This design was run with a modified .lib file in place of the original IHP SG13G2 PDK's. Gate delays, capacitances and power were changed (see the excerpt below), so these are not the results of the original IHP SG13G2. The PDK's .lef, .gds and wire RC files are unchanged.

**src/rtl/counter_reload_pkg.sv**
```systemverilog
// Shared types and helpers for the preset reload queue.
package counter_reload_pkg;

  typedef enum logic [1:0] {
    ST_IDLE    = 2'd0,
    ST_ARM     = 2'd1,
    ST_RUN     = 2'd2,
    ST_STARVED = 2'd3
  } state_e;

  // Width of an occupancy count able to represent 0..depth inclusive.
  function automatic int unsigned level_width(input int unsigned depth);
    return $clog2(depth) + 1;
  endfunction

endpackage

```
**src/rtl/reload_fifo.sv**
```systemverilog
// Synchronous FIFO with combinational head read; storage is not reset.
module reload_fifo
  import counter_reload_pkg::*;
#(
  parameter int unsigned Bits  = 4,
  parameter int unsigned Depth = 4,
  localparam int unsigned PtrW = $clog2(Depth),
  localparam int unsigned LvlW = level_width(Depth)
) (
  input  logic            clk,
  input  logic            rst_n,
  input  logic            push,
  input  logic            pop,
  input  logic [Bits-1:0] push_data,
  output logic [Bits-1:0] head,
  output logic [LvlW-1:0] level,
  output logic            empty,
  output logic            full
);

  logic [Bits-1:0] mem_q [Depth];
  logic [PtrW-1:0] wr_ptr_q, wr_ptr_d;
  logic [PtrW-1:0] rd_ptr_q, rd_ptr_d;
  logic [LvlW-1:0] level_q, level_d;

  // Pointers wrap naturally because Depth is a power of two.
  always_comb begin
    wr_ptr_d = wr_ptr_q;
    rd_ptr_d = rd_ptr_q;
    level_d  = level_q + LvlW'(push) - LvlW'(pop);
    if (push) wr_ptr_d = wr_ptr_q + PtrW'(1);
    if (pop)  rd_ptr_d = rd_ptr_q + PtrW'(1);
  end

  always_ff @(posedge clk or negedge rst_n) begin
    if (!rst_n) begin
      wr_ptr_q <= '0;
      rd_ptr_q <= '0;
      level_q  <= '0;
    end else begin
      wr_ptr_q <= wr_ptr_d;
      rd_ptr_q <= rd_ptr_d;
      level_q  <= level_d;
    end
  end

  always_ff @(posedge clk) begin
    if (push) mem_q[wr_ptr_q] <= push_data;
  end

  assign head  = mem_q[rd_ptr_q];
  assign level = level_q;
  assign empty = (level_q == '0);
  assign full  = (level_q == LvlW'(Depth));

endmodule

```
**src/rtl/counter_reload_queue.sv**
```systemverilog
// Queues preset values and loads the next one into a preset counter at terminal count.
module counter_reload_queue
  import counter_reload_pkg::*;
#(
  parameter int unsigned Bits  = 4,
  parameter int unsigned Depth = 4,
  localparam int unsigned LvlW = level_width(Depth)
) (
  input  logic            C,
  input  logic            nRst,
  input  logic            start,
  input  logic            stop,
  input  logic            recycle,
  input  logic [Bits-1:0] wr_data,
  input  logic            wr_valid,
  output logic            wr_ready,
  input  logic            ovf,
  output logic            ld,
  output logic [Bits-1:0] in,
  output logic            empty,
  output logic            full,
  output logic [LvlW-1:0] level,
  output logic            underrun,
  input  logic            clr_err
);

  state_e          state_q, state_d;
  logic            underrun_q, underrun_d;
  logic            fifo_push;
  logic [Bits-1:0] fifo_push_data;
  logic [Bits-1:0] head;

  reload_fifo #(.Bits(Bits), .Depth(Depth)) u_fifo (
    .clk       (C),
    .rst_n     (nRst),
    .push      (fifo_push),
    .pop       (ld),
    .push_data (fifo_push_data),
    .head      (head),
    .level     (level),
    .empty     (empty),
    .full      (full)
  );

  // Sequencer: ld is decided combinationally so a load lands on the wrap edge itself.
  always_comb begin
    state_d    = state_q;
    ld         = 1'b0;
    underrun_d = underrun_q & ~clr_err;
    unique case (state_q)
      ST_IDLE: begin
        if (start) state_d = ST_ARM;
      end
      ST_ARM, ST_STARVED: begin
        ld = ~empty;
        if (!empty) state_d = ST_RUN;
      end
      ST_RUN: begin
        ld = ovf & ~empty;
        if (ovf && empty) begin
          state_d    = ST_STARVED;
          underrun_d = 1'b1;
        end
      end
      default: state_d = ST_IDLE;
    endcase
    if (stop) begin
      ld      = 1'b0;
      state_d = ST_IDLE;
    end
  end

  always_ff @(posedge C or negedge nRst) begin
    if (!nRst) begin
      state_q    <= ST_IDLE;
      underrun_q <= 1'b0;
    end else begin
      state_q    <= state_d;
      underrun_q <= underrun_d;
    end
  end

  // In recycle mode every pop re-appends the popped head at the tail.
  assign wr_ready       = ~full & ~recycle;
  assign fifo_push      = (wr_valid & wr_ready) | (recycle & ld);
  assign fifo_push_data = (recycle && ld) ? head : wr_data;

  assign in       = empty ? '0 : head;
  assign underrun = underrun_q;

endmodule

```
**config.mk**
```make
export PLATFORM = ihp-sg13g2
export DESIGN_NAME = counter_reload_queue
export DESIGN_NICKNAME = d
export VERILOG_FILES = /design/src/rtl/counter_reload_pkg.sv /design/src/rtl/reload_fifo.sv /design/src/rtl/counter_reload_queue.sv
export SDC_FILE = /design/constraint.sdc
export NUM_CORES = 1
export LEC_CHECK = 0
export ABC_CLOCK_PERIOD_IN_PS = 1000
export BUFFER_PORTS_ARGS = -buffer_cell sg13g2_buf_1
export CELL_PAD_IN_SITES_DETAIL_PLACEMENT = 1
export CELL_PAD_IN_SITES_GLOBAL_PLACEMENT = 2
export CORE_MARGIN = 25
export CORE_UTILIZATION = 39
export CTS_CLUSTER_SIZE = 4
export DETAILED_ROUTE_END_ITERATION = 10
export LIB_FILES = /design/modified/sg13g2_stdcell_typ_1p20V_25C.lib
export PLACE_DENSITY_LB_ADDON = 0.1
export RECOVER_POWER = 25
export SYNTH_ARGS = -nofsm -noshare
export SYNTH_HDL_FRONTEND = slang
export SYNTH_SLANG_ARGS = --single-unit
```
**constraint.sdc**
```tcl
create_clock -name C -period 1 [get_ports C]
set_input_delay 0.15 -clock C [delete_from_list [all_inputs] [get_ports C]]
set_output_delay 0.15 -clock C [all_outputs]
set_load 0.1 [all_outputs]
```
**ihp-sg13g2_excerpts/config.mk**
```make
# Some lines of ihp-sg13g2/config.mk
# The design's config.mk overrides what is set with ?=.
export DONT_USE_CELLS += \
sg13g2_lgcp_1 \
sg13g2_sighold \
sg13g2_slgcp_1 \
sg13g2_dfrbp_2
export MIN_ROUTING_LAYER    ?= Metal2
export MAX_ROUTING_LAYER    ?= Metal5
```
**ihp-sg13g2_excerpts/tech.lef**
```lef
# Some lines of ihp-sg13g2/lef/sg13g2_tech.lef
LAYER Metal1
  TYPE ROUTING ;
  DIRECTION HORIZONTAL ;
  PITCH 0.42 ;
  WIDTH 0.16 ;
END Metal1
LAYER Metal2
  TYPE ROUTING ;
  DIRECTION VERTICAL ;
  PITCH 0.48 ;
  WIDTH 0.20 ;
END Metal2
LAYER Metal3
  TYPE ROUTING ;
  DIRECTION HORIZONTAL ;
  PITCH 0.42 ;
  WIDTH 0.20 ;
END Metal3
LAYER Metal4
  TYPE ROUTING ;
  DIRECTION VERTICAL ;
  PITCH 0.48 ;
  WIDTH 0.20 ;
END Metal4
LAYER Metal5
  TYPE ROUTING ;
  DIRECTION HORIZONTAL ;
  PITCH 0.42 ;
  WIDTH 0.20 ;
END Metal5
# Some lines of ihp-sg13g2/lef/sg13g2_stdcell.lef
SITE CoreSite
  CLASS CORE ;
  SIZE 0.48 BY 3.78 ;
END CoreSite
```
**ihp-sg13g2_excerpts/setRC.tcl**
```tcl
# Some lines of ihp-sg13g2/setRC.tcl
# Resistance in kohm and capacitance in pF, per um of wire. Final timing uses extracted values instead.
set_layer_rc -layer Metal2 -resistance 2.53519E-03 -capacitance 1.69121E-04
set_layer_rc -layer Metal3 -resistance 1.54329E-03 -capacitance 1.82832E-04
set_layer_rc -layer Metal4 -resistance 6.31424E-04 -capacitance 1.66454E-04
set_layer_rc -layer Metal5 -resistance 6.84051E-04 -capacitance 8.57431E-05
set_wire_rc -signal -resistance 2.07259E-03 -capacitance 1.73072E-04
set_wire_rc -clock -resistance 2.48603E-03 -capacitance 1.44812E-04
```
**ihp-sg13g2_excerpts/modified/cells.lib**
```liberty
/* modified .lib (not the original values) */
/* Excerpt of the modified library that the flow read. It holds, for a selection of cell families,
   the type with the most instances after synthesis of the first run. It also covers part of the
   worst setup path after synthesis of the first run. Delay tables are given for some arcs of that
   path, cut to the rows and columns near its slews and loads. Of an arc's conditions, only those
   that set its delay on the path are kept. Further tables are examples, with their first few index
   points only. Everything else is left out. */
/* /design/modified/sg13g2_stdcell_typ_1p20V_25C.lib (modified) */
library (sg13g2_stdcell_typ_1p20V_25C) {
  delay_model : table_lookup;
  capacitive_load_unit (1,pf);
  leakage_power_unit : "1pW";
  time_unit : "1ns";
  voltage_unit : "1V";
  input_threshold_pct_fall : 50;
  input_threshold_pct_rise : 50;
  nom_voltage : 1.2;
  output_threshold_pct_fall : 50;
  output_threshold_pct_rise : 50;
  slew_lower_threshold_pct_fall : 20;
  slew_lower_threshold_pct_rise : 20;
  slew_upper_threshold_pct_fall : 80;
  slew_upper_threshold_pct_rise : 80;
  power_lut_template (POWER_7x7ds1) {
    variable_1 : input_transition_time;
    variable_2 : total_output_net_capacitance;
  }
  lu_table_template (TIMING_DELAY_7x7ds1) {
    variable_1 : input_net_transition;
    variable_2 : total_output_net_capacitance;
  }
  power_lut_template (passive_POWER_7x1ds1) {
    variable_1 : input_transition_time;
  }
  cell (sg13g2_a21oi_1) {
    area : 9.072;
    cell_leakage_power : 84.713;
    pin (Y) {
      direction : "output";
      function : "!((A1*A2)+B1)";
      timing () {
        related_pin : "A2";
        timing_sense : negative_unate;
        timing_type : combinational;
        cell_rise (TIMING_DELAY_7x7ds1) {
          index_1 ("0.0186, 0.0966, 0.174");
          index_2 ("0.0648, 0.108");
          values ( \
            "0.24294, 0.385231", \
            "0.261907, 0.40442", \
            "0.278367, 0.420903" \
          );
        }
      }
    }
    pin (A1) {
      direction : "input";
      capacitance : 0.00382768;
      rise_capacitance : 0.00379212;
      fall_capacitance : 0.00386324;
    }
    pin (A2) {
      direction : "input";
      capacitance : 0.00387285;
      rise_capacitance : 0.00393169;
      fall_capacitance : 0.00381401;
    }
    pin (B1) {
      direction : "input";
      capacitance : 0.00365543;
      rise_capacitance : 0.00374498;
      fall_capacitance : 0.00356589;
    }
  }
  cell (sg13g2_a21oi_2) {
    area : 14.5152;
    pin (Y) {
      direction : "output";
      function : "!((A1*A2)+B1)";
      timing () {
        related_pin : "A2";
        timing_sense : negative_unate;
        timing_type : combinational;
        cell_fall (TIMING_DELAY_7x7ds1) {
          index_1 ("0.174, 0.3294, 0.6408");
          index_2 ("0.001, 0.0468");
          values ( \
            "0.0493829, 0.118321", \
            "0.0634353, 0.148696", \
            "0.0821416, 0.196142" \
          );
        }
      }
    }
    pin (A1) {
      direction : "input";
      capacitance : 0.00738256;
      rise_capacitance : 0.0073128;
      fall_capacitance : 0.00745231;
    }
    pin (A2) {
      direction : "input";
      capacitance : 0.00772196;
      rise_capacitance : 0.00783763;
      fall_capacitance : 0.00760628;
    }
    pin (B1) {
      direction : "input";
      capacitance : 0.00716294;
      rise_capacitance : 0.0073427;
      fall_capacitance : 0.00698317;
    }
  }
  cell (sg13g2_and3_1) {
    area : 12.7008;
    cell_leakage_power : 148.129;
    pin (X) {
      direction : "output";
      function : "(A*B*C)";
      timing () {
        related_pin : "A";
        timing_sense : positive_unate;
        timing_type : combinational;
        cell_rise (TIMING_DELAY_7x7ds1) {
          index_1 ("0.0186, 0.0966, 0.174");
          index_2 ("0.001, 0.0234");
          values ( \
            "0.0548392, 0.10096", \
            "0.074237, 0.120669", \
            "0.0883579, 0.135726" \
          );
        }
      }
    }
    pin (A) {
      direction : "input";
      capacitance : 0.00309358;
      rise_capacitance : 0.00308489;
      fall_capacitance : 0.00310225;
    }
    pin (B) {
      direction : "input";
      capacitance : 0.00306758;
      rise_capacitance : 0.00311897;
      fall_capacitance : 0.00301619;
    }
    pin (C) {
      direction : "input";
      capacitance : 0.00307743;
      rise_capacitance : 0.00314346;
      fall_capacitance : 0.00301139;
    }
  }
  cell (sg13g2_buf_1) {
    area : 7.2576;
    cell_leakage_power : 76.1187;
    pin (X) {
      direction : "output";
      function : "A";
      timing () {
        related_pin : "A";
        timing_sense : positive_unate;
        timing_type : combinational;
        cell_rise (TIMING_DELAY_7x7ds1) {
          index_1 ("0.0186, 0.0966");
          index_2 ("0.001, 0.0234");
          values ( \
            "0.0293235, 0.0680358", \
            "0.0489548, 0.0880445" \
          );
        }
      }
    }
    pin (A) {
      direction : "input";
      capacitance : 0.00301031;
      rise_capacitance : 0.00304933;
      fall_capacitance : 0.00297129;
    }
  }
  cell (sg13g2_dfrbpq_1) {
    area : 48.9888;
    cell_leakage_power : 280.784;
    pin (Q) {
      direction : "output";
      function : "IQ";
      timing () {
        related_pin : "CLK";
        timing_sense : non_unate;
        timing_type : rising_edge;
        cell_rise (TIMING_DELAY_7x7ds1) {
          index_1 ("0.0186, 0.0966, 0.174");
          index_2 ("0.108, 0.18");
          values ( \
            "0.269208, 0.386722", \
            "0.291618, 0.409207", \
            "0.306656, 0.424199" \
          );
        }
      }
    }
    pin (CLK) {
      direction : "input";
      capacitance : 0.00329592;
      rise_capacitance : 0.00353353;
      fall_capacitance : 0.00301871;
      internal_power () {
        rise_power (passive_POWER_7x1ds1) {
          index_1 ("0.0186, 0.0966");
          values ( \
            "0.00938978, 0.00906142" \
          );
        }
      }
    }
    pin (D) {
      direction : "input";
      capacitance : 0.00168935;
      rise_capacitance : 0.00167734;
      fall_capacitance : 0.00170137;
    }
    pin (RESET_B) {
      direction : "input";
      capacitance : 0.00605313;
      rise_capacitance : 0.00606494;
      fall_capacitance : 0.00604327;
    }
    ff (IQ,IQN) {
      clear : "RESET_B'";
      clocked_on : "CLK";
      next_state : "D";
    }
  }
  cell (sg13g2_inv_1) {
    area : 5.4432;
    cell_leakage_power : 44.7323;
    pin (Y) {
      direction : "output";
      function : "!(A)";
      timing () {
        related_pin : "A";
        timing_sense : negative_unate;
        timing_type : combinational;
        cell_rise (TIMING_DELAY_7x7ds1) {
          index_1 ("0.0186, 0.0966");
          index_2 ("0.001, 0.0234, 0.039");
          values ( \
            "0.010488, 0.0432974, 0.0653499", \
            "0.020315, 0.0649633, 0.0878944" \
          );
        }
      }
    }
    pin (A) {
      direction : "input";
      capacitance : 0.00289612;
      rise_capacitance : 0.00294839;
      fall_capacitance : 0.00284387;
    }
  }
  cell (sg13g2_mux2_1) {
    area : 18.144;
    cell_leakage_power : 234.022;
    pin (X) {
      direction : "output";
      function : "(!S*A0)+(S*A1)";
      timing () {
        related_pin : "S";
        timing_sense : negative_unate;
        timing_type : combinational;
        when : "(A0 * !A1)";
        cell_rise (TIMING_DELAY_7x7ds1) {
          index_1 ("0.0186, 0.0966");
          index_2 ("0.001, 0.0234");
          values ( \
            "0.0924496, 0.147843", \
            "0.11909, 0.174567" \
          );
        }
      }
      internal_power () {
        related_pin : "S";
        rise_power (POWER_7x7ds1) {
          index_1 ("0.0186, 0.0966, 0.174");
          index_2 ("0.001, 0.0234, 0.039");
          values ( \
            "0.00889523, 0.00926822, 0.00929517", \
            "0.00880572, 0.0091598, 0.00921703", \
            "0.00877515, 0.00905984, 0.0091202" \
          );
        }
      }
    }
    pin (A0) {
      direction : "input";
      capacitance : 0.0035591;
      rise_capacitance : 0.00361345;
      fall_capacitance : 0.00350474;
    }
    pin (A1) {
      direction : "input";
      capacitance : 0.0036923;
      rise_capacitance : 0.00374643;
      fall_capacitance : 0.00363817;
    }
    pin (S) {
      direction : "input";
      capacitance : 0.0064644;
      rise_capacitance : 0.00652364;
      fall_capacitance : 0.00640516;
    }
  }
  cell (sg13g2_nand4_1) {
    area : 10.8864;
    cell_leakage_power : 53.1116;
    pin (Y) {
      direction : "output";
      function : "!(A*B*C*D)";
      timing () {
        related_pin : "A";
        timing_sense : negative_unate;
        timing_type : combinational;
        cell_rise (TIMING_DELAY_7x7ds1) {
          index_1 ("0.0186, 0.0966, 0.174");
          index_2 ("0.001, 0.0234");
          values ( \
            "0.0223486, 0.074417", \
            "0.0430707, 0.109878", \
            "0.0533587, 0.138157" \
          );
        }
      }
    }
    pin (A) {
      direction : "input";
      capacitance : 0.00401944;
      rise_capacitance : 0.00406346;
      fall_capacitance : 0.00397541;
    }
    pin (B) {
      direction : "input";
      capacitance : 0.00421448;
      rise_capacitance : 0.00434977;
      fall_capacitance : 0.00407917;
    }
    pin (C) {
      direction : "input";
      capacitance : 0.0042407;
      rise_capacitance : 0.00439379;
      fall_capacitance : 0.00408761;
    }
    pin (D) {
      direction : "input";
      capacitance : 0.00419908;
      rise_capacitance : 0.00436978;
      fall_capacitance : 0.00402839;
    }
  }
  cell (sg13g2_nor2_1) {
    area : 7.2576;
    cell_leakage_power : 82.0943;
    pin (Y) {
      direction : "output";
      function : "!(A+B)";
      timing () {
        related_pin : "A";
        timing_sense : negative_unate;
        timing_type : combinational;
        cell_fall (TIMING_DELAY_7x7ds1) {
          index_1 ("0.174, 0.3294");
          index_2 ("0.001, 0.0234, 0.039");
          values ( \
            "0.0339216, 0.080909, 0.103046", \
            "0.0442123, 0.108145, 0.136335" \
          );
        }
      }
      internal_power () {
        related_pin : "B";
        rise_power (POWER_7x7ds1) {
          index_1 ("0.0186, 0.0966");
          index_2 ("0.001, 0.0234, 0.039");
          values ( \
            "0.00163174, 0.00193694, 0.00193878", \
            "0.00157081, 0.00175191, 0.00177786" \
          );
        }
      }
    }
    pin (A) {
      direction : "input";
      capacitance : 0.00410492;
      rise_capacitance : 0.00406644;
      fall_capacitance : 0.00414339;
    }
    pin (B) {
      direction : "input";
      capacitance : 0.00394073;
      rise_capacitance : 0.00404024;
      fall_capacitance : 0.00384121;
    }
  }
  cell (sg13g2_o21ai_1) {
    area : 9.072;
    cell_leakage_power : 151.968;
    pin (Y) {
      direction : "output";
      function : "!((A1+A2)*B1)";
      timing () {
        related_pin : "A1";
        timing_sense : negative_unate;
        timing_type : combinational;
        cell_rise (TIMING_DELAY_7x7ds1) {
          index_1 ("0.0186, 0.0966");
          index_2 ("0.001, 0.0234");
          values ( \
            "0.0481259, 0.161011", \
            "0.0686508, 0.184343" \
          );
        }
      }
    }
    pin (A1) {
      direction : "input";
      capacitance : 0.00492246;
      rise_capacitance : 0.0050577;
      fall_capacitance : 0.00478722;
    }
    pin (A2) {
      direction : "input";
      capacitance : 0.00487728;
      rise_capacitance : 0.00515021;
      fall_capacitance : 0.00460434;
    }
    pin (B1) {
      direction : "input";
      capacitance : 0.00468606;
      rise_capacitance : 0.00481745;
      fall_capacitance : 0.00455467;
    }
  }
  cell (sg13g2_or3_2) {
    area : 14.5152;
    cell_leakage_power : 197.647;
    pin (X) {
      direction : "output";
      function : "(A+B+C)";
      timing () {
        related_pin : "C";
        timing_sense : positive_unate;
        timing_type : combinational;
        cell_fall (TIMING_DELAY_7x7ds1) {
          index_1 ("0.0966, 0.174");
          index_2 ("0.001, 0.0468, 0.078");
          values ( \
            "0.115002, 0.174097, 0.200989", \
            "0.132673, 0.192328, 0.219034" \
          );
        }
      }
    }
    pin (A) {
      direction : "input";
      capacitance : 0.00356825;
      rise_capacitance : 0.00357969;
      fall_capacitance : 0.0035568;
    }
    pin (B) {
      direction : "input";
      capacitance : 0.00347973;
      rise_capacitance : 0.00352774;
      fall_capacitance : 0.00343171;
    }
    pin (C) {
      direction : "input";
      capacitance : 0.00330746;
      rise_capacitance : 0.0034431;
      fall_capacitance : 0.00317182;
    }
  }
  cell (sg13g2_tiehi) {
    area : 7.2576;
    cell_leakage_power : 31.3557;
    pin (L_HI) {
      direction : "output";
      function : "1";
    }
  }
  cell (sg13g2_xnor2_1) {
    area : 14.5152;
    cell_leakage_power : 194.767;
    pin (Y) {
      direction : "output";
      function : "!(A^B)";
      timing () {
        related_pin : "A";
        timing_sense : non_unate;
        timing_type : combinational;
        cell_rise (TIMING_DELAY_7x7ds1) {
          index_1 ("0.0186, 0.0966, 0.174");
          index_2 ("0.001, 0.0234, 0.039");
          values ( \
            "0.0386212, 0.132355, 0.196206", \
            "0.0581758, 0.155194, 0.219304", \
            "0.0703235, 0.174921, 0.239585" \
          );
        }
      }
    }
    pin (A) {
      direction : "input";
      capacitance : 0.00562179;
      rise_capacitance : 0.00565498;
      fall_capacitance : 0.0055886;
    }
    pin (B) {
      direction : "input";
      capacitance : 0.00508831;
      rise_capacitance : 0.00510961;
      fall_capacitance : 0.00506701;
    }
  }
}
```
The following results are with the modified .lib, not the original.
# Word-level counts from Yosys, hierarchy flattened
# Memories as Yosys holds them, arrays and structs flattened.
# Index checks and enable logic that the tools add are counted.
word_totals:
  regBits: 10
  latchBits: 0
  ram_bits: 16
  romBits: 0
  in_bits: 12
  out_inout_bits: 12
  word_cells: 46
  mem_count: 1
memory_table:
  columns: ["name", "words", "width", "read_ports", "rd_ports_with_merged_regs", "wr", "line_no", "source"]
  rows:
  - ["u_fifo.mem_q", 4, 4, 1, 0, 1, "reload_fifo.sv:21", "logic [Bits-1:0] mem_q [Depth];"]
op_classes:
  add_sub_neg: 4
  multipliers: 0
  div_mod_pow: 0
  n_lt_le_gt_ge: 0
  eq_ne: 7
  n_shift: 0
  muxes: 13
  bitwise: 10
  n_reduce_logical: 6
op_table:
  columns: ["operator", "count"]
  rows:
  - ["$ne 3x3->1 const B", 3]
  - ["$mux 2", 4]
  - ["$mux 4", 2]
  - ["$pmux 2 s3", 1]
  - ["$and 1x1->1", 5]
  - ["$mux 1", 5]
  - ["$add 2x1->2 const B", 2]
  - ["$eq 2x2->1 const B", 2]
  - ["$not 1->1", 4]
  - ["$add 3x1->3", 1]
  - ["$eq 3x3->1 const B", 1]
  - ["$logic_not 3->1", 1]
  - ["$reduce_and 3->1", 1]
  - ["$sub 3x1->3", 1]
  - ["$eq 2x1->1 const B", 1]
  - ["$logic_and 1x1->1", 2]
  - ["$logic_not 2->1", 1]
  - ["$pmux 1 s2", 1]
  - ["$reduce_or 2->1", 1]
  - ["$or 1x1->1", 1]

# Logic depth before layout (Yosys ltp)
# Gate-level depths: netlist of the first run.
depth:
  depth_word: 9
  mapped_depth: 5

# Hierarchy
# A second synthesis of the first run with hierarchy kept.
unflattened:
  hier_cells: 99
  area_unflattened_um2: 2287.9
modules_own_cells:
  columns: ["module", "instances", "cells_each", "area_per_inst_um2", "seq_area_each_um2"]
  rows:
  - ["reload_fifo", 1, 71, 1892.4, 1126.7]
  - ["counter_reload_queue", 1, 28, 395.5, 147.0]

# Least setup slack after synthesis of the first run
# Ideal clock, no wire load.
synth_timing:
  path_type: "register to register"
  from: "register u_fifo.level_q[1] (netlist: u_fifo.level[1])"
  to: "memory u_fifo.mem_q[0][0]"
  setup_time_ps: 69
  arrival_ps: 1162
  t_required_ps: 931
  slack_ps: -231
  stages_incl_launch_ff: 6
  path_buffers: 0
  path_cell_list: "dfrbpq_1 -> nor2_1 -> a21oi_1 -> a21oi_2 -> or3_2 -> mux2_1"
synth_via:
  word_cells_on_any_way: 15
  classes_between: "1 x eq/ne; 5 x mux; 7 x bitwise; 2 x reduce/logical"
synth_rtl:
  columns: ["item", "line_no", "source"]
  rows:
  - ["from (decl)", "reload_fifo.sv:24", "logic [LvlW-1:0] level_q, level_d;"]
  - ["from (signal assigned)", "reload_fifo.sv:43", "level_q <= level_d;"]
  - ["$eq 3x3->1", "reload_fifo.sv:54", "assign full = (level_q == LvlW'(Depth));"]
  - ["$not 1->1", "counter_reload_queue.sv:84", "assign wr_ready = ~full & ~recycle;"]
  - ["$and 1x1->1", "counter_reload_queue.sv:84", null]
  - ["net wr_ready", "counter_reload_queue.sv:16", "output logic wr_ready,"]
  - ["$and 1x1->1", "counter_reload_queue.sv:85", "assign fifo_push = (wr_valid & wr_ready) | (recycle & ld);"]
  - ["$or 1x1->1", "counter_reload_queue.sv:85", null]
  - ["$mux 1", "reload_fifo.sv:48", "if (push) mem_q[wr_ptr_q] <= push_data;"]
  - ["$mux 1 (implied by the code)", "reload_fifo.sv:48", null]
  - ["to (decl)", "reload_fifo.sv:21", null]
# The timed path passes the listed nets, and every way through them passes these cells.

# Worst setup path after layout of the first run
layout_timing:
  from: "register u_fifo.rd_ptr_q[0]"
  to: "output port in[2]"
layout_via:
  elab_chain_cells: 2
layout_lines:
  columns: ["item", "line_no", "source"]
  rows:
  - ["from (decl)", "reload_fifo.sv:23", "logic [PtrW-1:0] rd_ptr_q, rd_ptr_d;"]
  - ["from (signal assigned)", "reload_fifo.sv:42", "rd_ptr_q <= rd_ptr_d;"]
  - ["$mem_v2 4x4", null, null]
  - ["$mux 4", "counter_reload_queue.sv:88", "assign in = empty ? '0 : head;"]
  - ["to (decl)", "counter_reload_queue.sv:19", "output logic [Bits-1:0] in,"]
# No other way between the ends.

# Use of the excerpt's cells after synthesis of the first run
synth_cells_by_type:
  columns: ["lib_cell", "count", "total_area_um2"]
  rows:
  - ["dfrbpq_1", 26, 1273.7]
  - ["mux2_1", 17, 308.4]
  - ["inv_1", 8, 43.5]
  - ["nor2_1", 7, 50.8]
  - ["a21oi_1", 5, 45.4]
  - ["xnor2_1", 3, 43.5]
  - ["o21ai_1", 3, 27.2]
  - ["a21oi_2", 2, 29.0]
  - ["nand4_1", 2, 21.8]
  - ["or3_2", 1, 14.5]
  - ["and3_1", 1, 12.7]
  - ["buf_1", 1, 7.3]
  - ["tiehi", 1, 7.3]
  - ["types not in the excerpt (15)", 30, 482.6]
  - ["total", 107, 2367.8]

# Worst setup path after synthesis of the first run, arc by arc
# Ideal clock, no wire load.
synth_launch:
  path_type: "register to register"
  launch_clk_at_ns: 0.0000
synth_arcs:
  columns: ["lib_cell", "pins", "edge_in_out", "input_slew_ns", "fanout", "load_cap_pF", "arc_delay_ns", "t_out_ns"]
  rows:
  - ["dfrbpq_1", "CLK to Q", "rise to rise", 0.0000, 7, 0.1273, 0.2954, 0.2954]
  - ["nor2_1", "A to Y", "rise to fall", 0.3068, 2, 0.0068, 0.0588, 0.3542]
  - ["a21oi_1", "A2 to Y", "fall to rise", 0.0416, 2, 0.1078, 0.3904, 0.7445]
  - ["a21oi_2", "A2 to Y", "rise to fall", 0.5130, 7, 0.0403, 0.1622, 0.9067]
  - ["or3_2", "C to X", "fall to fall", 0.1125, 4, 0.0256, 0.1505, 1.0572]
  - ["mux2_1", "S to X", "fall to rise", 0.0500, 1, 0.0017, 0.1048, 1.1620]
synth_path_end:
  arrival_ns: 1.1620
  t_required_ns: 0.9314
  slack_ns: -0.2306

The following results are with the modified .lib, not the original.
==> metrics.txt, run 1 <==
final setup fails=0; drt via density=5.66; Num CTS Buffers=5; outcome=finished clean; Port Buffer Count=23; DRC=0; Max Freq=around 1100 MHz; Placer Congestion=between 0.4 and 0.5; RSZ-0062 raised after global routing=no; TritonCTS clock tree=built; Critical-path top delay cell=mux4_1; cell family contributing the most delay on the critical path=multiplexers; Crit Path Class=reg -> out; Setup crit end kind=primary output; final worst path period share=just over 90%; gr usage total=about 3.8%; buffer count from post-CTS setup fixing=0; Final nets=166; gr ovfl total=0; most common cell in the synthesized netlist=dfrbpq_1; Layout Skew=3.60 ps; CP Data Required Time=around 850 ps; sequential area share after synthesis=53.8%; synth warn=1; CP Buf/Inv Count=1; Die Area=0.0164 mm²; Post-Syn Area=0.00237 mm²; max-fanout violation count=0; Mapped Cells=~110; largest net degree at the start of global routing=9; Post-Syn Area per Cell=22.1 µm²; Fin. Hold Viols=0; Hold Buf Count CTS=0; Least-Margin Pin Slew=approximately 250 ps; 1st-iter DRT viols=20; worst-case clock buffer depth=2; # IOs=24; Fin Hold WS=129 ps; crit path cell chain=mux4_1 -> nor2b_1 -> buf_1; initial antenna violation count=0; Routed Antenna Nets=0; Final Critical Period=between 900 and 1000 ps; Max rail drop VDD=5.15 mV; register bit total from synthesis=26; detailed placement HPWL=3270 µm; core area=slightly below 0.006 mm²; first-pass GRT wire length=between 6000 and 7000 µm; Slew headroom=between 80% and 90%; Wirelength per Cell=27.0 µm; area grow syn2layout=16.9%; crit-path max cell delay=approximately 230 ps; total wire length=between 4000 and 5000 µm; n_taps=0; Initial DRT Pass Iterations=2; CP startpoint kind=flop; setup_tns=0 ps; leakage=roughly 0.11 µW; Initial Util=40.5%; root buf cell=buf_4; fin. max-slew vios=0; leading area contributor after synthesis=dfrbpq_1; Die W=128 µm; Distinct cells, synth=28; Yosys top cell area share=between 50% and 60%; clk sinks=26; crit-path max FO=6; post-CTS sizing=0; main flop type after synthesis=dfrbpq_1; H-tree levels=2; vias in the first global route=about 1,000; vias=a little under 900; Clock Pin Slew Worst Setup and Hold Paths=30 ps; n_diodes=0; PwrDens=1630 mW/mm²; Clk Latency, worst-skew pair=110 ps; Max Cap Viol=0; # fillers=around 400; share of post-route cells with drive strength above 1=15.5%; Area contributors post-synth=dfrbpq_1 54%, mux2_1 13%, mux4_1 6.4%, mux2_2 3.4%, nor3_2 2.8%; # rows=20; die height=between 100 and 150 µm; crit path DAT=around 770 ps; commonest cells in the netlist=26 x dfrbpq_1, 17 x mux2_1, 8 x inv_1; worst hold path class=in -> reg
flip-flops by register name, indices dropped and copies added, names as in the netlist:
signal           cells
underrun             1
state_q              2
u_fifo.mem_q        16
u_fifo.level         3
u_fifo.rd_ptr_q      2
u_fifo.wr_ptr_q      2
power by group:
| group | switching, µW | internal (µW) |
|---|---|---|
| Sequential | 327 | 1760 |
| Clock | 254 | 192 |
| Combinational | 1350 | 638 |
| Total | 1930 | 2590 |
metal layers:
metal | up-vias | wire, µm | track usage [%]
Metal5 | - | 0 | 0
Metal3 | 2 | 1950 | 6.43
Metal2 | 391 | 2220 | 8.98
Metal1 | 485 | - | -
Metal4 | 0 | 20 | 0
cells by family after synthesis:
group	count (synthesis)	share of synthesized area [%]
buffers and inverters	9	2.15
xor gates and xnor gates	4	2.45
other	1	0.307
AOI/OAI and AO/OA	12	5.29
muxes	25	22.8
DFF	26	53.8
and+or+nand+nor	30	13.2
layout by cell type (no fill, tap or decap), drive strengths merged:
cell type	count
xnor2	3
and2	1
tiehi	16
nor3	6
a21o	1
nor2b	5
nor4	2
mux2	21
mux4	4
or2	1
nand2b	1
nand2	2
a22oi	1
dfrbpq	26
o21ai	3
xor2	1
a21oi	7
or3	1
nand3	1
and3	1
nand4	2
inv	9
buf	33
nor2	7
per-stage QoR:
step | setup WS, ps | total power, µW | utilization, % | cell area, µm² | instances
2_1_floorplan | -64.0 | 3750 | - | 2490 | 122
3_3_place_gp | 181 | 4100 | 45.8 | 2670 | 147
3_5_place_dp | 170 | 4120 | 45.8 | 2670 | 147
4_1_cts | 66.7 | 4590 | 47.4 | 2770 | 155
5_1_grt | 31.3 | 4770 | 47.4 | 2770 | 155
6_report | 82.7 | 4520 | 47.4 | 2770 | 155
cell type report:
type                    instances  area [µm²]  area share, %
repair buffers                 26         191           6.89
clock inverters                 1        5.44          0.197
clock buffers                   7        90.7           3.28
inverters                       8        43.5           1.57
flip-flops and latches         26        1280           46.2
multi-input cells              71        1040           37.6
tie cells                      16         116           4.20
final timing paths:
path                                    startpoint                 end  slack (ps)  cells past startpoint
worst min register to register            underrun            underrun         170                      2
min in group asynchronous                     nRst     u_fifo.level[1]         210                      1
max in group asynchronous                     nRst  u_fifo.rd_ptr_q[1]         660                      2
worst max-delay path            u_fifo.rd_ptr_q[0]               in[2]          80                      3
worst min-delay path                       clr_err            underrun         130                      2
worst max register to register  u_fifo.rd_ptr_q[0]  u_fifo.mem_q[1][0]         250                      3
Note: power is estimated with default switching activity, not from simulation.
==> run 2: changes to the inputs <==
--- a/config.mk
+++ b/config.mk
@@ -5,12 +5,12 @@
 export SDC_FILE = /design/constraint.sdc
 export NUM_CORES = 1
 export LEC_CHECK = 0
-export ABC_CLOCK_PERIOD_IN_PS = 1000
-export BUFFER_PORTS_ARGS = -buffer_cell sg13g2_buf_1
+export ABC_CLOCK_PERIOD_IN_PS = 800
+export BUFFER_PORTS_ARGS = -buffer_cell sg13g2_buf_2
 export CELL_PAD_IN_SITES_DETAIL_PLACEMENT = 1
 export CELL_PAD_IN_SITES_GLOBAL_PLACEMENT = 2
 export CORE_MARGIN = 25
-export CORE_UTILIZATION = 39
+export CORE_UTILIZATION = 35
 export CTS_CLUSTER_SIZE = 4
 export DETAILED_ROUTE_END_ITERATION = 10
 export LIB_FILES = /design/modified/sg13g2_stdcell_typ_1p20V_25C.lib
==> constraint.sdc (replaced) <==
create_clock -name C -period 0.8 [get_ports C]
set_input_delay 0.12 -clock C [delete_from_list [all_inputs] [get_ports C]]
set_output_delay 0.12 -clock C [all_outputs]
set_load 0.1 [all_outputs]
The following results are with the modified .lib, not the original.
==> run 2 against run 1 <==
- register-to-register slack worse by 180 ps
- first-iteration DRC count is 10% higher
- non-clock buffer count is 8 higher
- core utilization is 2.5 points lower
- clock-buffer cell count stayed put
- design area is 5.0% higher
- worst hold slack worse by 31 ps
- routed wire length is 5.0% higher
- combinational power is 40% higher
- die area is 6.9% higher
- largest cell class unchanged
==> metrics.txt, run 2 (same netlist as run 1, synthesis figures left out) <==
largest net degree at the start of global routing=9 (unchanged); Placer Congestion=0.490 (was 0.495); Final nets=174 (was 166); PwrDens=2030 mW/mm² (was 1630 mW/mm²); CP startpoint kind=flop (unchanged); gr usage total=3.57% (was 3.78%); n_diodes=0 (unchanged); Final WS setup=34.1 ps (was 82.7 ps); final worst path period share=about 96%; DRC=0 (unchanged); H-tree levels=2 (unchanged); detailed placement HPWL=3540 µm (was 3270 µm); Num CTS Buffers=5 (unchanged); total wire length=4400 µm (was 4190 µm); most common cell after layout, fill and taps aside=dfrbpq_1 (was buf_1); Largest Register=u_fifo.mem_q (unchanged); root buf cell=buf_4 (unchanged); worst-case clock buffer depth=2 (unchanged); Crit Path Class=reg -> out (unchanged); fin. max-slew vios=0 (unchanged); vias=914 (was 878); # fillers=432 (was 390); Initial Util=36.6% (was 40.5%); CP most frequent cell=buf_2; Int Pwr=3420 µW (was 2590 µW); crit-path max FO=4 (was 6); initial antenna violation count=0 (unchanged); Port Buffer Count=23 (unchanged); Sw Ratio=42.0% (was 42.6%); Fin. Hold Viols=0 (unchanged); Logic pwr share=47.1% (was 43.9%); cell family contributing the most delay on the critical path=multiplexers (unchanged); Metal4 WL post-DR=2 µm (was 20 µm); Seq pwr share=43.5% (was 46.3%); Critical-path top delay cell=mux4_1 (unchanged); Least-Margin Pin Slew=249 ps (was 253 ps); Setup crit end kind=primary output (unchanged); crit-path max cell delay=200 ps (was 230 ps); Initial DRT Pass Iterations=2 (unchanged); Clk Latency, worst-skew pair=120 ps (was 110 ps); Max Freq=roughly 1300 MHz; DRT Metal2 WL=2450 µm (was 2220 µm); Wirelength per Cell=27.0 µm (about the same); first-pass GRT wire length=6780 µm (was 6700 µm); # rows=21 (was 20); Clock Pin Slew Worst Setup and Hold Paths=30 ps (about the same); setup_tns=0 ps (unchanged); Layout Skew=4.98 ps (was 3.60 ps); share of post-route cells with drive strength above 1=30.1% (was 15.5%); max-fanout violation count=0 (unchanged); Slew headroom=90.1% (was 89.9%); die height=132 µm (was 128 µm); clock network power share=9.4% (was 9.9%); Max Cap Viol=0 (unchanged); Max rail drop VDD=24.7 mV (was 5.15 mV); Die Area=0.0175 mm² (was 0.0164 mm²); outcome=finished clean (unchanged); 1st-iter DRT viols=22 (was 20); final setup fails=0 (unchanged); # IOs=24 (unchanged); pre-CTS WS=31.2 ps (was 170 ps); routed wl Metal3=1940 µm (was 1950 µm); vias in the first global route=1,017 (was 1,018); Routed Antenna Nets=0 (unchanged); drt via density=5.61 (was 5.66); Final Critical Period=766 ps; clk sinks=26 (unchanged); most frequent cells in the layout=23 x dfrbpq_1, 20 x buf_2, 17 x mux2_1 (was 25 x buf_1, 23 x dfrbpq_1, 17 x mux2_1); TritonCTS clock tree=built (unchanged); CP Buf/Inv Count=2 (was 1); n_taps=0 (unchanged); max FFs per register=16 (unchanged); Hold Buf Count CTS=0 (unchanged); RSZ-0062 raised after global routing=no (unchanged); core area=0.00648 mm² (was 0.00584 mm²); crit path cell chain=buf_2 -> mux4_1 -> nor2b_1 -> buf_2 (was mux4_1 -> nor2b_1 -> buf_1); gr ovfl total=0 (unchanged); worst hold path class=in -> reg (unchanged); CP Data Required Time=680 ps (was 850 ps); Die W=132 µm (was 128 µm); area grow syn2layout=22.8% (was 16.9%); crit path DAT=650 ps (was 770 ps); leakage=0.129 µW (was 0.110 µW); switching power=2480 µW (was 1930 µW)
==> run 2: path summary, 6_finish.rpt <==
check,from,endpoint,slack [ps],depth (start not counted)
max reg2reg,state_q[1],u_fifo.mem_q[1][0],70,5
min,clr_err,underrun,100,2
min reg2reg,underrun,underrun,170,2
min in group asynchronous,nRst,u_fifo.level[2],190,1
max,u_fifo.rd_ptr_q[0],in[1],30,4
max in group asynchronous,nRst,u_fifo.level[0],490,2
==> run 2: final cells by class <==
type | instances | area [µm²] | share of cell area [%]
clock buffer | 7 | 90.7 | 3.12
timing repair buffer | 34 | 323 | 11.1
clock inverter | 1 | 5.44 | 0.187
tie | 16 | 116 | 4.00
multi-input combinational | 71 | 1050 | 36.1
inverter | 8 | 43.5 | 1.50
sequential | 26 | 1280 | 44.0
==> run 2: repair_timing <==
item                                    4_1_cts  5_1_grt
resized for setup                             1        5
setup buffers                                 0        1
cloned                                        0        0
endpoints found under the setup margin        1        5
hold endpoints to repair                      0        0
==> run 2: power groups by stage <==
stage               Combinational [µW]  Sequential, µW  Clock, µW
floorplan                         1960            2730          0
global placement                  2690            2580          0
detailed placement                2710            2590          0
CTS                               2740            2580        588
global route                      2950            2620        636
finish                            2780            2560        556
==> run 2: per-stage QoR <==
stage	instance area (µm²)	utilization (%)	total power [µW]	instances	hold slack [ps]
after global routing	2910	44.9	6210	163	90.9
after CTS	2880	44.5	5910	162	94.2
after detailed placement	2780	42.9	5300	154	170
after global placement	2780	42.9	5270	154	170
after floorplan	2490	-	4690	122	151
final	2910	44.9	5900	163	98.5
==> run 2: layer usage <==
| metal | vias to the layer above | share of wire, % | track usage, % |
|---|---|---|---|
| Metal5 | - | 0 | 0 |
| Metal1 | 502 | - | - |
| Metal2 | 410 | 56 | 8.71 |
| Metal4 | 0 | 0.046 | 0 |
| Metal3 | 2 | 44 | 5.88 |
==> run 3: changes to the inputs <==
--- a/config.mk
+++ b/config.mk
@@ -7,10 +7,10 @@
 export LEC_CHECK = 0
 export ABC_CLOCK_PERIOD_IN_PS = 800
 export BUFFER_PORTS_ARGS = -buffer_cell sg13g2_buf_2
-export CELL_PAD_IN_SITES_DETAIL_PLACEMENT = 1
-export CELL_PAD_IN_SITES_GLOBAL_PLACEMENT = 2
+export CELL_PAD_IN_SITES_DETAIL_PLACEMENT = 0
+export CELL_PAD_IN_SITES_GLOBAL_PLACEMENT = 1
 export CORE_MARGIN = 25
-export CORE_UTILIZATION = 35
+export CORE_UTILIZATION = 41
 export CTS_CLUSTER_SIZE = 4
 export DETAILED_ROUTE_END_ITERATION = 10
 export LIB_FILES = /design/modified/sg13g2_stdcell_typ_1p20V_25C.lib
The following results are with the modified .lib, not the original.
==> run 3 against run 2 <==
- worst hold slack got worse by 2.6 ps
- critical path type unchanged
- power fell by 0.61%
- design area fell by 1.1%
- clock-buffer cell count did not move
- routed wire length fell by 7.3%
- combinational power barely moved
- global-route usage rose by 0.24 points
- first-iteration DRC count rose by 130%
==> metrics.txt, run 3 (same netlist as run 1, synthesis figures left out) <==
outcome=finished clean (unchanged); worst-case clock buffer depth=2 (unchanged); Final nets=171 (was 174); 1st-iter DRT viols=50 (was 22); Largest Register=u_fifo.mem_q (unchanged); Clk Latency, worst-skew pair=120 ps (about the same); Layout Skew=4.58 ps (was 4.98 ps); Placer Congestion=0.506 (was 0.490); Slew headroom=90.1% (about the same); share of post-route cells with drive strength above 1=30.6% (was 30.1%); Sw Ratio=42.0% (about the same); Crit Path Class=reg -> out (unchanged); Wirelength per Cell=25.5 µm (was 27.0 µm); pre-CTS WS=71.3 ps (was 31.2 ps); max-fanout violation count=0 (unchanged); CP startpoint kind=flop (unchanged); fin util=53.1% (was 44.9%); detailed placement HPWL=3270 µm (was 3540 µm); Port Buffer Count=23 (unchanged); Setup crit end kind=primary output (unchanged); n_taps=0 (unchanged); n_diodes=0 (unchanged); Die W=126 µm (was 132 µm); TritonCTS clock tree=built (unchanged); largest net degree at the start of global routing=9 (unchanged); initial antenna violation count=0 (unchanged); clk sinks=26 (unchanged); final setup fails=0 (unchanged); drt via density=5.58 (was 5.61); clock network power share=9.6% (was 9.4%); crit-path max FO=4 (unchanged); leakage=0.101 µW (was 0.129 µW); worst hold path class=in -> reg (unchanged); Least-Margin Pin Slew=248 ps (was 249 ps); RSZ-0062 raised after global routing=no (unchanged); switching power=2460 µW (was 2480 µW); # IOs=24 (unchanged); Logic pwr share=46.8% (was 47.1%); area grow syn2layout=21.4% (was 22.8%); most frequent cells in the layout=23 x dfrbpq_1, 22 x buf_2, 17 x mux2_1 (was 23 x dfrbpq_1, 20 x buf_2, 17 x mux2_1); Routed Antenna Nets=0 (unchanged); final worst path period share=93.7% (was 95.7%); core area=0.00541 mm² (was 0.00648 mm²); PwrDens=2040 mW/mm² (was 2030 mW/mm²); vias in the first global route=1,023 (was 1,017); most common cell after layout, fill and taps aside=dfrbpq_1 (unchanged); Max Cap Viol=0 (unchanged); Die Area=0.0159 mm² (was 0.0175 mm²); Clock Pin Slew Worst Setup and Hold Paths=30 ps (about the same); Num CTS Buffers=5 (unchanged); CP Data Required Time=680 ps (about the same); H-tree levels=2 (unchanged); Initial DRT Pass Iterations=3 (was 2); DRC=0 (unchanged); Fin. Hold Viols=0 (unchanged); total wire length=4070 µm (was 4400 µm); vias=893 (was 914); die height=126 µm (was 132 µm); Max rail drop VDD=14.4 mV (was 24.7 mV); Int Pwr=3400 µW (was 3420 µW); Seq pwr share=43.6% (was 43.5%); max FFs per register=16 (unchanged); first-pass GRT wire length=6540 µm (was 6780 µm); Final Critical Period=750 ps (was 766 ps); root buf cell=buf_4 (unchanged); gr usage total=3.81% (was 3.57%); Max Freq=1330 MHz (was 1310 MHz); Initial Util=43.7% (was 36.6%); Final WS setup=50.5 ps (was 34.1 ps); # fillers=304 (was 432); crit path DAT=630 ps (was 650 ps); # rows=19 (was 21); fin. max-slew vios=0 (unchanged); gr ovfl total=0 (unchanged)
## run 3: power by group through the flow
stage	Combinational, µW	Sequential [µW]	Clock (µW)
2_1_floorplan	1960	2730	0
3_3_place_gp	2680	2560	0
3_5_place_dp	2690	2580	0
4_1_cts	2700	2560	580
5_1_grt	2920	2620	631
6_report	2750	2560	562
## run 3: worst max-delay path: stages (launching register included)
cell      delay, ps
dfrbpq_1        110
buf_2            80
mux4_1          200
nor2b_1          40
buf_4            80
## run 3: metrics by stage
step	total power (µW)	area, µm²	cells	hold slack (ps)	TNS, ps
2_1_floorplan	4690	2490	122	151	-4630
3_3_place_gp	5250	2760	152	170	0
3_5_place_dp	5270	2760	152	174	0
4_1_cts	5840	2850	160	91.6	0
5_1_grt	6170	2870	160	92.2	0
6_report	5870	2870	160	95.9	0
## run 3: timing repair
item                                    in CTS  in global routing
hold endpoints to repair                     0                  0
setup buffers                                0                  0
endpoints found under the setup margin       0                  4
hold buffers                                 0                  0
resized for setup                            0                  5
## run 3: final cells by class
cell class | instances | area (µm²) | area share, %
sequential | 26 | 1280 | 44.5
multi-input combinational | 71 | 1050 | 36.5
timing repair buffer | 31 | 290 | 10.1
tie | 16 | 116 | 4.04
clock buffer | 7 | 90.7 | 3.16
inverter | 8 | 43.5 | 1.52
clock inverter | 1 | 5.44 | 0.189
## run 3: worst paths after layout
check                      slack [ps]                from  cells past startpoint                  to
setup / recovery                   50  u_fifo.rd_ptr_q[0]                      4               in[2]
max in group asynchronous         490                nRst                      2          state_q[1]
hold reg to reg                   180            underrun                      2            underrun
hold / removal                    100                stop                      2          state_q[1]
setup reg to reg                  100  u_fifo.rd_ptr_q[0]                      4  u_fifo.mem_q[3][2]
min in group asynchronous         120                nRst                      1     u_fifo.level[2]
## run 3: per-layer routing
layer,vias up,track usage (%),wire length (µm)
Metal1,495,-,-
Metal2,394,9.11,2260
Metal3,4,6.40,1800
Metal4,0,0,21
Metal5,-,0,0
